[src/rtl/rv32_decode_issue.sv]
// RV32 ID stage: decodes ALU-class instructions into an op-select, reads
// operands, interlocks read-after-write hazards through a pending-write
// scoreboard and issues registered operands to the EX-stage ALU.
module rv32_decode_issue #(
    parameter int XLEN = 32,
    parameter int NREG = 32
) (
    input  logic            clk,
    input  logic            rst,
    input  logic            if_valid,
    output logic            if_ready,
    input  logic [XLEN-1:0] if_instr,
    input  logic [XLEN-1:0] if_pc,
    input  logic            flush,
    output logic [4:0]      rf_rs1_addr,
    output logic [4:0]      rf_rs2_addr,
    input  logic [XLEN-1:0] rf_rs1_data,
    input  logic [XLEN-1:0] rf_rs2_data,
    input  logic            wb_valid,
    input  logic [4:0]      wb_rd,
    output logic [XLEN-1:0] reg_s1,
    output logic [XLEN-1:0] reg_s2,
    output logic [XLEN-1:0] pc,
    output logic [XLEN-1:0] code_bus,
    output logic [3:0]      alu_opsel,
    output logic            enable,
    output logic [4:0]      rd_addr,
    output logic            rd_we,
    output logic            illegal
);
    localparam logic [6:0] OPC_OP     = 7'b0110011;
    localparam logic [6:0] OPC_OP_IMM = 7'b0010011;
    localparam logic [6:0] OPC_LUI    = 7'b0110111;
    localparam logic [6:0] OPC_AUIPC  = 7'b0010111;

    logic [6:0]      opcode;
    logic [6:0]      funct7;
    logic [2:0]      funct3;
    logic [4:0]      rs1;
    logic [4:0]      rs2;
    logic [4:0]      rd;
    logic            legal;
    logic            use_rs1;
    logic            use_rs2;
    logic [3:0]      opsel_dec;
    logic            hazard;
    logic            fire;
    logic [NREG-1:0] sb;
    logic [NREG-1:0] sb_next;

    assign opcode      = if_instr[6:0];
    assign rd          = if_instr[11:7];
    assign funct3      = if_instr[14:12];
    assign rs1         = if_instr[19:15];
    assign rs2         = if_instr[24:20];
    assign funct7      = if_instr[31:25];
    assign rf_rs1_addr = rs1;
    assign rf_rs2_addr = rs2;

    // Combinational decode: op-select, legality and which source registers are read.
    // Shifts are deliberately absent so they fall through as illegal.
    always_comb begin
        legal     = 1'b0;
        opsel_dec = 4'd0;
        unique case (opcode)
            OPC_OP: begin
                if (funct7 == 7'b0000000) begin
                    legal = 1'b1;
                    case (funct3)
                        3'b000:  opsel_dec = 4'd0;
                        3'b111:  opsel_dec = 4'd2;
                        3'b110:  opsel_dec = 4'd3;
                        3'b100:  opsel_dec = 4'd4;
                        3'b010:  opsel_dec = 4'd5;
                        3'b011:  opsel_dec = 4'd6;
                        default: legal = 1'b0;
                    endcase
                end else if (funct7 == 7'b0100000 && funct3 == 3'b000) begin
                    legal     = 1'b1;
                    opsel_dec = 4'd1;
                end
            end
            OPC_OP_IMM: begin
                legal = 1'b1;
                case (funct3)
                    3'b000:  opsel_dec = 4'd7;
                    3'b111:  opsel_dec = 4'd9;
                    3'b110:  opsel_dec = 4'd10;
                    3'b100:  opsel_dec = 4'd11;
                    3'b010:  opsel_dec = 4'd12;
                    3'b011:  opsel_dec = 4'd13;
                    default: legal = 1'b0;
                endcase
            end
            OPC_LUI: begin
                legal     = 1'b1;
                opsel_dec = 4'd14;
            end
            OPC_AUIPC: begin
                legal     = 1'b1;
                opsel_dec = 4'd15;
            end
            default: legal = 1'b0;
        endcase
    end

    // Illegal instructions read nothing, so they can never stall.
    assign use_rs1 = legal && (opcode == OPC_OP || opcode == OPC_OP_IMM);
    assign use_rs2 = legal && (opcode == OPC_OP);

    // Only the registered scoreboard is consulted: no same-cycle writeback bypass.
    assign hazard = if_valid &&
                    ((use_rs1 && rs1 != 5'd0 && sb[rs1]) ||
                     (use_rs2 && rs2 != 5'd0 && sb[rs2]));

    assign if_ready = !rst && !flush && !hazard;
    assign fire     = if_valid && if_ready;

    // Scoreboard next state: writeback clears, a new issue sets (set wins), x0 never pending.
    always_comb begin
        sb_next = sb;
        if (wb_valid && wb_rd != 5'd0) begin
            sb_next[wb_rd] = 1'b0;
        end
        if (fire && legal && rd != 5'd0) begin
            sb_next[rd] = 1'b1;
        end
        sb_next[0] = 1'b0;
    end

    // Scoreboard register.
    always_ff @(posedge clk or posedge rst) begin
        if (rst) begin
            sb <= '0;
        end else begin
            sb <= sb_next;
        end
    end

    // Issue register: strobes pulse for one cycle, data holds unless a legal instruction fires.
    always_ff @(posedge clk or posedge rst) begin
        if (rst) begin
            enable    <= 1'b0;
            illegal   <= 1'b0;
            rd_we     <= 1'b0;
            rd_addr   <= 5'd0;
            alu_opsel <= 4'd0;
            reg_s1    <= '0;
            reg_s2    <= '0;
            pc        <= '0;
            code_bus  <= '0;
        end else begin
            enable  <= fire && legal;
            illegal <= fire && !legal;
            rd_we   <= fire && legal && (rd != 5'd0);
            if (fire && legal) begin
                rd_addr   <= rd;
                alu_opsel <= opsel_dec;
                reg_s1    <= rf_rs1_data;
                reg_s2    <= rf_rs2_data;
                pc        <= if_pc;
                code_bus  <= if_instr;
            end
        end
    end
endmodule

[config.mk]
export PLATFORM = asap7
export DESIGN_NAME = rv32_decode_issue
export DESIGN_NICKNAME = d
export VERILOG_FILES = /design/src/rtl/rv32_decode_issue.sv
export SDC_FILE = /design/constraint.sdc
export NUM_CORES = 1
export LEC_CHECK = 0
export BUFFER_PORTS_ARGS = -buffer_cell BUFx2_ASAP7_75t_R
export CELL_PAD_IN_SITES_DETAIL_PLACEMENT = 1
export CELL_PAD_IN_SITES_GLOBAL_PLACEMENT = 1
export CORE_MARGIN = 0.75
export CORE_UTILIZATION = 40
export CORNER = BC
export DETAILED_ROUTE_END_ITERATION = 7
export GPL_TIMING_DRIVEN = 0
export PLACE_DENSITY = 0.83
export SLEW_MARGIN = 20
export SYNTH_ARGS = -nofsm -noshare
export SYNTH_HDL_FRONTEND = slang
export SYNTH_SLANG_ARGS = --single-unit
[constraint.sdc]
# times in ps, capacitances in fF
create_clock -name clk -period 314 [get_ports clk]
set_input_delay 31.4 -clock clk [delete_from_list [all_inputs] [get_ports clk]]
set_output_delay 31.4 -clock clk [all_outputs]
set_load 5 [all_outputs]
==> results of run 1 <==
worst max-delay path: cells and delay by family, from the launching register on:
kind | cells | cell delay, ps
simple gates | 4 | 75
buf+inv | 2 | 73
flops | 1 | 50
compound gates | 3 | 80
repair_timing:
action / 4_1_cts / 5_1_grt
hold endpoints to repair: 126 / 16
setup endpoints to repair: 1 / 48
setup buffers: 2 / 2
gates resized for setup: 4 / 0
pin swaps: 6 / 2
cloned: 0 / 0
hold buffers: 77 / 16
registers in the layout, indices dropped and copies added, names as in the netlist:
name       cells
enable         1
alu_opsel      4
sb            31
rd_we          1
illegal        1
reg_s1        32
pc            32
reg_s2        32
code_bus      32
how the worst max path moves through the flow:
stage | start | endpoint | slack [ps] | cells past startpoint
2_1_floorplan | if_instr[15] | if_ready | 39 | 12
3_3_place_gp | if_instr[21] | if_ready | -1 | 12
3_5_place_dp | if_instr[21] | if_ready | -2 | 12
4_1_cts | sb[27] | if_ready | -8 | 10
5_1_grt | sb[7] | if_ready | 3 | 8
6_report | sb[7] | reg_s2[26] | 8 | 9
synthesized netlist by cell type (22+ instances only):
cell	number
AND4x2	100
OR3x1	137
AND4x1	26
INVx1	193
BUFx2	121
AO32x1	33
OA211x2	23
NAND3x1	128
NAND2x1	180
DFFASRHQNx1	166
OA21x2	124
OR4x1	128
AND2x2	22
area by class of cell:
cell class,count,area [um2],share of cell area
multi-input cells,983,106,0.441
flip-flops and latches,166,62.9,0.262
repair buffers,379,28.3,0.118
plain buffers,161,15.2,0.0632
inverters,194,8.56,0.0357
tie cells,166,7.26,0.0303
clock buffers,22,6.14,0.0256
well taps,162,4.72,0.0197
clock inverters,10,1.21,0.00504
logic make-up after synthesis:
group	count (synthesis)
other cells	1
flops	166
buf+inv	358
compound gates	221
simple gates	761
xor+xnor	1
layer usage:
| metal | global-route usage | vias up | routed length, um |
|---|---|---|---|
| M1 | - | 6274 | - |
| M2 | 0.288 | 9718 | 2120 |
| M3 | 0.270 | 1251 | 3050 |
| M4 | 0.0405 | 204 | 663 |
| M5 | 0.0329 | 2 | 197 |
| M6 | 0 | 2 | 0 |
| M7 | 0 | - | 0 |
metrics by stage:
stage          worst slack (ps)  hold WS (ps)
2_1_floorplan              38.8          35.7
3_3_place_gp             -0.955          37.3
3_5_place_dp              -1.82          37.6
4_1_cts                   -8.36         0.131
5_1_grt                    2.52      -0.00687
6_report                   7.90          3.26
power by group:
group	switching, mW	internal, mW
Sequential	0.00354	0.443
Combinational	0.284	0.239
Clock	0.385	0.578
==> metrics.txt, run 1 <==
Hold Path Stages 3; total power 1.93 mW; gr usage total 0.129; setup violators final 0; fin crit share 0.975; fin. max-slew vios 0; Port Buffers 280; Tmin final 306 ps; main flop type after synthesis DFFASRHQNx1; Slew HR 0.526; most area-hungry cell type in the Yosys netlist DFFASRHQNx1; largest family of logic cells by synthesized area simple AND/OR/NAND/NOR gates; crit path max-delay cell type DFFASRHQNx1; CP Launch Type flip-flop; ant diodes 0; Slew @ Worst Pin 152 ps; Via density 7.78; endpoint class of the critical path flip-flop; crit path DAT 352 ps; Required @ worst endpoint 360 ps; Netlist cell types 37; simple-gate area share of the yosys netlist 0.421; die width 23.5 um; largest net degree at the start of global routing 68; most frequent cells in the layout BUFx2, INVx1, NAND2x1; Clock Skew 5.44 ps; register area share after synthesis 0.326; Yosys Warn Count 1; cts bufs inserted 17; DRT iter0 DRCs 442; Cell Area, Synth 193 um2; CP Class flip-flop to flip-flop; setup TNS 0 ps; reg2reg start sb[7]; GRT overflow 0; Placement Cell Area 226 um2; Sink Count 166; ANT nets after route 0; mean routed wirelength per cell 2.69 um; R2R Setup Slk 8 ps; DRC viols 0; fill cell count 3404; largest cells by area after synthesis DFFASRHQNx1, NAND3x1, NAND2x1; unrepaired setup endpoints after global routing false; Post-Layout Cell Count 2243; GPL Wtd Cong 0.562; TritonCTS clock tree built; Mapped Cells 1508; R2R cell count 9; VDD IR-drop max 5.53 mV; Compound-Gate Fraction of Synth Area 0.126; IO Pins 289; area share of fa/ha/maj cells after synthesis 0; Worst-path clk slew 11 ps; XOR/XNOR share of the synthesized area 0.000831; Rows 81; hpwl dp 4.37 mm; ys async rst share 1.00; Core Region 479 um2; area grow syn2layout 24.3%; most common cell after layout, fill and taps aside BUFx2; Crit path largest cell delay 50 ps; worst r2r dst reg_s2[26]; clock root buffer master BUFx8; die area 551 um2; starting density of the core 0.403; worst-path cell chain NAND2x1 -> OA211x2 -> OR4x1 -> AO32x1 -> AO32x1 -> BUFx4 -> BUFx12f -> NAND3x1 -> AND4x2; Placed Instances 2117; share of post-route cells with drive strength above 1 0.414; status completed; peak fanout along the critical path 18; vias in the first global route 16500; maxcap violations 0; Hold EP reg_s1[14]; leakage 136 nW; Hold Startpoint rf_rs1_data[14]; Max Fclk 3.27 GHz; 1st-pass router iterations 6; first-pass GRT wire length 9.09 mm; flops & latches, synth 166; clock buffer depth 2; Final Core Density 0.501; Pwr Density 8050 nW/um2; HP Class primary input to flip-flop; top cell type's share of synthesized area 0.326; CP dominant cell by count AO32x1; Mapped Avg Cell Area 0.128 um2; Final Cell Area 240 um2; Routed WL 6.03 mm; Hold Violations, Final 0; H-tree levels 4; Final Net Count 2206; Die Y 23.5 um; DR vias 17500; Worst-Skew Late Latency 62 ps
No activity file was read; power rests on OpenSTA's default activity.
==> inputs of run 2 (changes only) <==
PLACE_DENSITY = 0.85   (was 0.83)
==> metrics.txt, run 2 (synthesized netlist as in run 1, its figures left out) <==
H-tree levels 4; fin crit share 0.974; Clock Skew 4.99 ps; share of post-route cells with drive strength above 1 0.415; DRC viols 0; unrepaired setup endpoints after global routing true; 1st-pass router iterations 4; crit path max-delay cell type DFFASRHQNx1; Max Fclk 3.27 GHz; Sink Count 166; VDD IR-drop max 6.90 mV; Final Net Count 2206; total power 1.90 mW; Pwr Density 7920 nW/um2; Rows 81; setup violators final 0; Worst Path Buf+Inv 1; Die Y 23.5 um; Core Region 479 um2; status completed; peak fanout along the critical path 3; endpoint class of the critical path output pin; Slew @ Worst Pin 161 ps; vias in the first global route 16300; Hold Slack 2.99 ps; crit path DAT 274 ps; Via density 7.80; ANT nets after route 0; first-pass GRT wire length 9.10 mm; gr usage total 0.130; Routed WL 6.07 mm; HP Class primary input to flip-flop; mean routed wirelength per cell 2.71 um; cts bufs inserted 17; CP Class flip-flop to output pin; Crit path largest cell delay 50 ps; Port Buffers 280; leakage 135 nW; Slew HR 0.498; R2R cell count 9; clock root buffer master BUFx8; IO Pins 289; Worst-path clk slew 11 ps; TritonCTS clock tree built; Required @ worst endpoint 283 ps; DR vias 17500; critical path depth in cells 8; worst-path cell chain NAND2x1 -> OA211x2 -> OR4x1 -> AO32x1 -> AO32x2 -> NAND3x2 -> AND2x4 -> BUFx6f; fin. max-slew vios 0; GPL Wtd Cong 0.567; starting density of the core 0.403; Worst-Skew Late Latency 63 ps; Hold Violations, Final 0; clock buffer depth 2; most common cell after layout, fill and taps aside BUFx2; DRT iter0 DRCs 466; GRT overflow 0; ant diodes 0; maxcap violations 0; Worst path top cell family by delay compound AO/OA/AOI/OAI gates; area grow syn2layout 24.2%; Tmin final 306 ps; hpwl dp 4.37 mm; CP Launch Type flip-flop; largest net degree at the start of global routing 68; most frequent cells in the layout BUFx2, INVx1, NAND2x1; Hold Path Stages 3; die area 551 um2; die width 23.5 um
run 2: cell count changes in the layout (fill, tap and decap cells not counted), moves of 2 or more:
cell / delta
BUFx3: -2
INVx3: +3
INVx4: +3
INVx5: -6
BUFx2: +3
BUFx8: -2
run 2: repair_timing:
item / in CTS / in global routing
hold endpoints to repair: 118 / 13
resized for setup: 6 / 2
pin swaps: 6 / 2
hold buffers: 82 / 13
endpoints found under the setup margin: 1 / 66
setup buffers: 2 / 0
run 2: cell type report:
cell class / count / area [um2]
tie cells: 166 / 7.26
clock inverters: 10 / 1.08
repair buffers: 379 / 28.3
clock buffers: 21 / 5.86
plain buffers: 161 / 15.2
well taps: 162 / 4.72
multi-input cells: 983 / 106
fillers: 3390 / 240
inverters: 194 / 8.56
flip-flops and latches: 166 / 62.9
run 2: routing by layer:
layer  vias to the layer above  share of wire  routed length (um)  global-route usage
M5                           0          0.030                 185              0.0287
M6                           0              0                   0                   0
M1                        6272              -                   -                   -
M3                        1332           0.51                3100               0.275
M2                        9663           0.35                2100               0.288
M7                           -              0                   0                   0
M4                         216           0.11                 694              0.0437
run 2: power breakdown:
part | switching (mW) | internal, mW
registers | 0.00358 | 0.443
clock network | 0.377 | 0.550
logic | 0.285 | 0.239
run 2: path summary, 6_finish.rpt:
check / start / slack [ps] / end
setup / recovery: sb[7] / 8 / if_ready
min in group asynchronous: rst / 8 / reg_s2[2]
setup reg to reg: sb[7] / 13 / reg_s1[1]
max in group asynchronous: rst / 171 / sb[16]
hold / removal: if_pc[30] / 3 / pc[30]
hold reg to reg: code_bus[3] / 39 / code_bus[3]
run 2: worst reg2reg max path: stages, from the launching register on:
cell         delay (ps)
DFFASRHQNx1          50
NAND2x1               9
OA211x2              28
OR4x1                22
AO32x1               22
AO32x2               35
BUFx4f               40
BUFx12f              28
NAND3x1              23
AND4x2               27
run 2: per-stage QoR:
step	setup WS, ps	util	std cells	setup TNS (ps)	cell area (um2)
floorplan	38.8	-	1673	0	200
global placement	-2.24	0.470	2115	-2.24	225
detailed placement	-5.14	0.472	2117	-5.14	226
CTS	-4.99	0.499	2231	-4.99	239
global route	-1.53	0.500	2242	-1.53	240
finish	8.31	0.500	2242	0	240
==> inputs of run 3 (changes only) <==
MAX_ROUTING_LAYER = M5   (was unset)
==> metrics.txt, run 3 (synthesized netlist as in run 1, its figures left out) <==
HP Class primary input to flip-flop; share of post-route cells with drive strength above 1 0.415; Reg area 62.9 um2; mean routed wirelength per cell 2.70 um; IO Pins 289; Final Net Count 2206; Tmin final 306 ps; fin. max-slew vios 0; GPL Wtd Cong 0.612; Port Buffers 280; Hold Violations, Final 0; hpwl dp 4.37 mm; endpoint class of the critical path output pin; Pwr Density 7910 nW/um2; Max Fclk 3.27 GHz; DRC viols 0; crit path DAT 274 ps; Slew HR 0.527; Rows 81; peak fanout along the critical path 3; starting density of the core 0.403; wire length on M2 2.11 mm; Core Region 479 um2; Sink Count 166; M3 WL 3.10 mm; setup violators final 0; DRT iter0 DRCs 391; worst slack, placed -5.30 ps; Clock Skew 5.20 ps; ANT nets after route 0; 1st-pass router iterations 4; Via density 7.75; CP Launch Type flip-flop; unrepaired setup endpoints after global routing true; Final Core Density 0.500; area of the multi-input gates 106 um2; final worst-path setup slack 8.33 ps; status completed; M4 usage 0.0438; Worst-path clk slew 11 ps; most frequent cells in the layout BUFx2, INVx1, NAND2x1; Worst-Skew Late Latency 63 ps; gr usage total 0.170; Routed WL 6.06 mm; die width 23.5 um; vias in the first global route 16300; Die Y 23.5 um; clock buffer depth 2; most common cell after layout, fill and taps aside BUFx2; cts bufs inserted 17; leakage 135 nW; M3 usage 0.275; Required @ worst endpoint 283 ps; grt M2 use 0.287; CP Class flip-flop to output pin; GRT overflow 0; fin crit share 0.973; fill cell count 3384; maxcap violations 0; DR vias 17400; Placed Instances 2117; first-pass GRT wire length 9.11 mm; TritonCTS clock tree built; Slew @ Worst Pin 151 ps; ant diodes 0; Post-Layout Cell Count 2242; H-tree levels 4; VDD IR-drop max 6.93 mV; DR WL M4 666 um; most crowded layer after global routing M2; die area 551 um2; largest net degree at the start of global routing 68; clock root buffer master BUFx8; area grow syn2layout 24.2%
run 3: cell counts in the layout (fill, tap and decap cells not counted):
No cell type changed its count.
run 3: where the power goes:
group | internal [mW] | leakage, nW | switching (mW)
sequential | 0.443 | 16.6 | 0.00357
combinational | 0.239 | 112 | 0.285
clock | 0.550 | 6.49 | 0.377
run 3: worst paths after layout:
| check | start | slack, ps | to | cells after the start |
|---|---|---|---|---|
| worst max-delay path | sb[7] | 8 | if_ready | 8 |
| worst min-delay path | if_pc[30] | 3 | pc[30] | 3 |
| worst max register to register | sb[7] | 17 | reg_s1[1] | 9 |
| worst min register to register | code_bus[3] | 38 | code_bus[3] | 1 |
| max in group asynchronous | rst | 167 | sb[25] | 6 |
| min in group asynchronous | rst | 9 | reg_s2[2] | 4 |
run 3: cell type report:
class,count,share of cell area
multi-input combinational,983,0.442
sequential,166,0.262
timing repair buffer,379,0.118
buffer,161,0.0633
inverter,194,0.0357
tie,166,0.0303
clock buffer,21,0.0244
tap,162,0.0197
clock inverter,10,0.00450
run 3: worst max-delay path, stage by stage (launching register included):
cell and delay [ps]:
DFFASRHQNx1 50, NAND2x1 8, OA211x2 26, OR4x1 22, AO32x1 22, AO32x2 35, NAND3x2 15, AND2x4 16
BUFx6f 13
run 3: routing by layer:
layer  vias to the layer above  share of wire
M1                        6272              -
M7                           -              0
M3                        1232           0.51
M6                           0              0
M2                        9673           0.35
M4                         207           0.11
M5                           0          0.030
run 3: what timing repair did:
action                                  4_1_cts  5_1_grt
gates resized for setup                       6        2
hold buffers                                 82       13
endpoints found under the hold margin       118       13
endpoints found under the setup margin        1       64
setup buffers                                 2        0
pin swaps                                     6        6
cloned                                        0        0
run 3: through the flow:
stage,hold slack (ps),setup TNS [ps],total power [mW],instance area (um2)
detailed placement,37.6,-5.30,0.952,226
CTS,0.189,-5.15,1.90,239
finish,3.24,0,1.90,240
global placement,37.4,-2.39,0.944,225
floorplan,35.7,0,0.841,200
global route,-0.530,-1.07,1.95,240
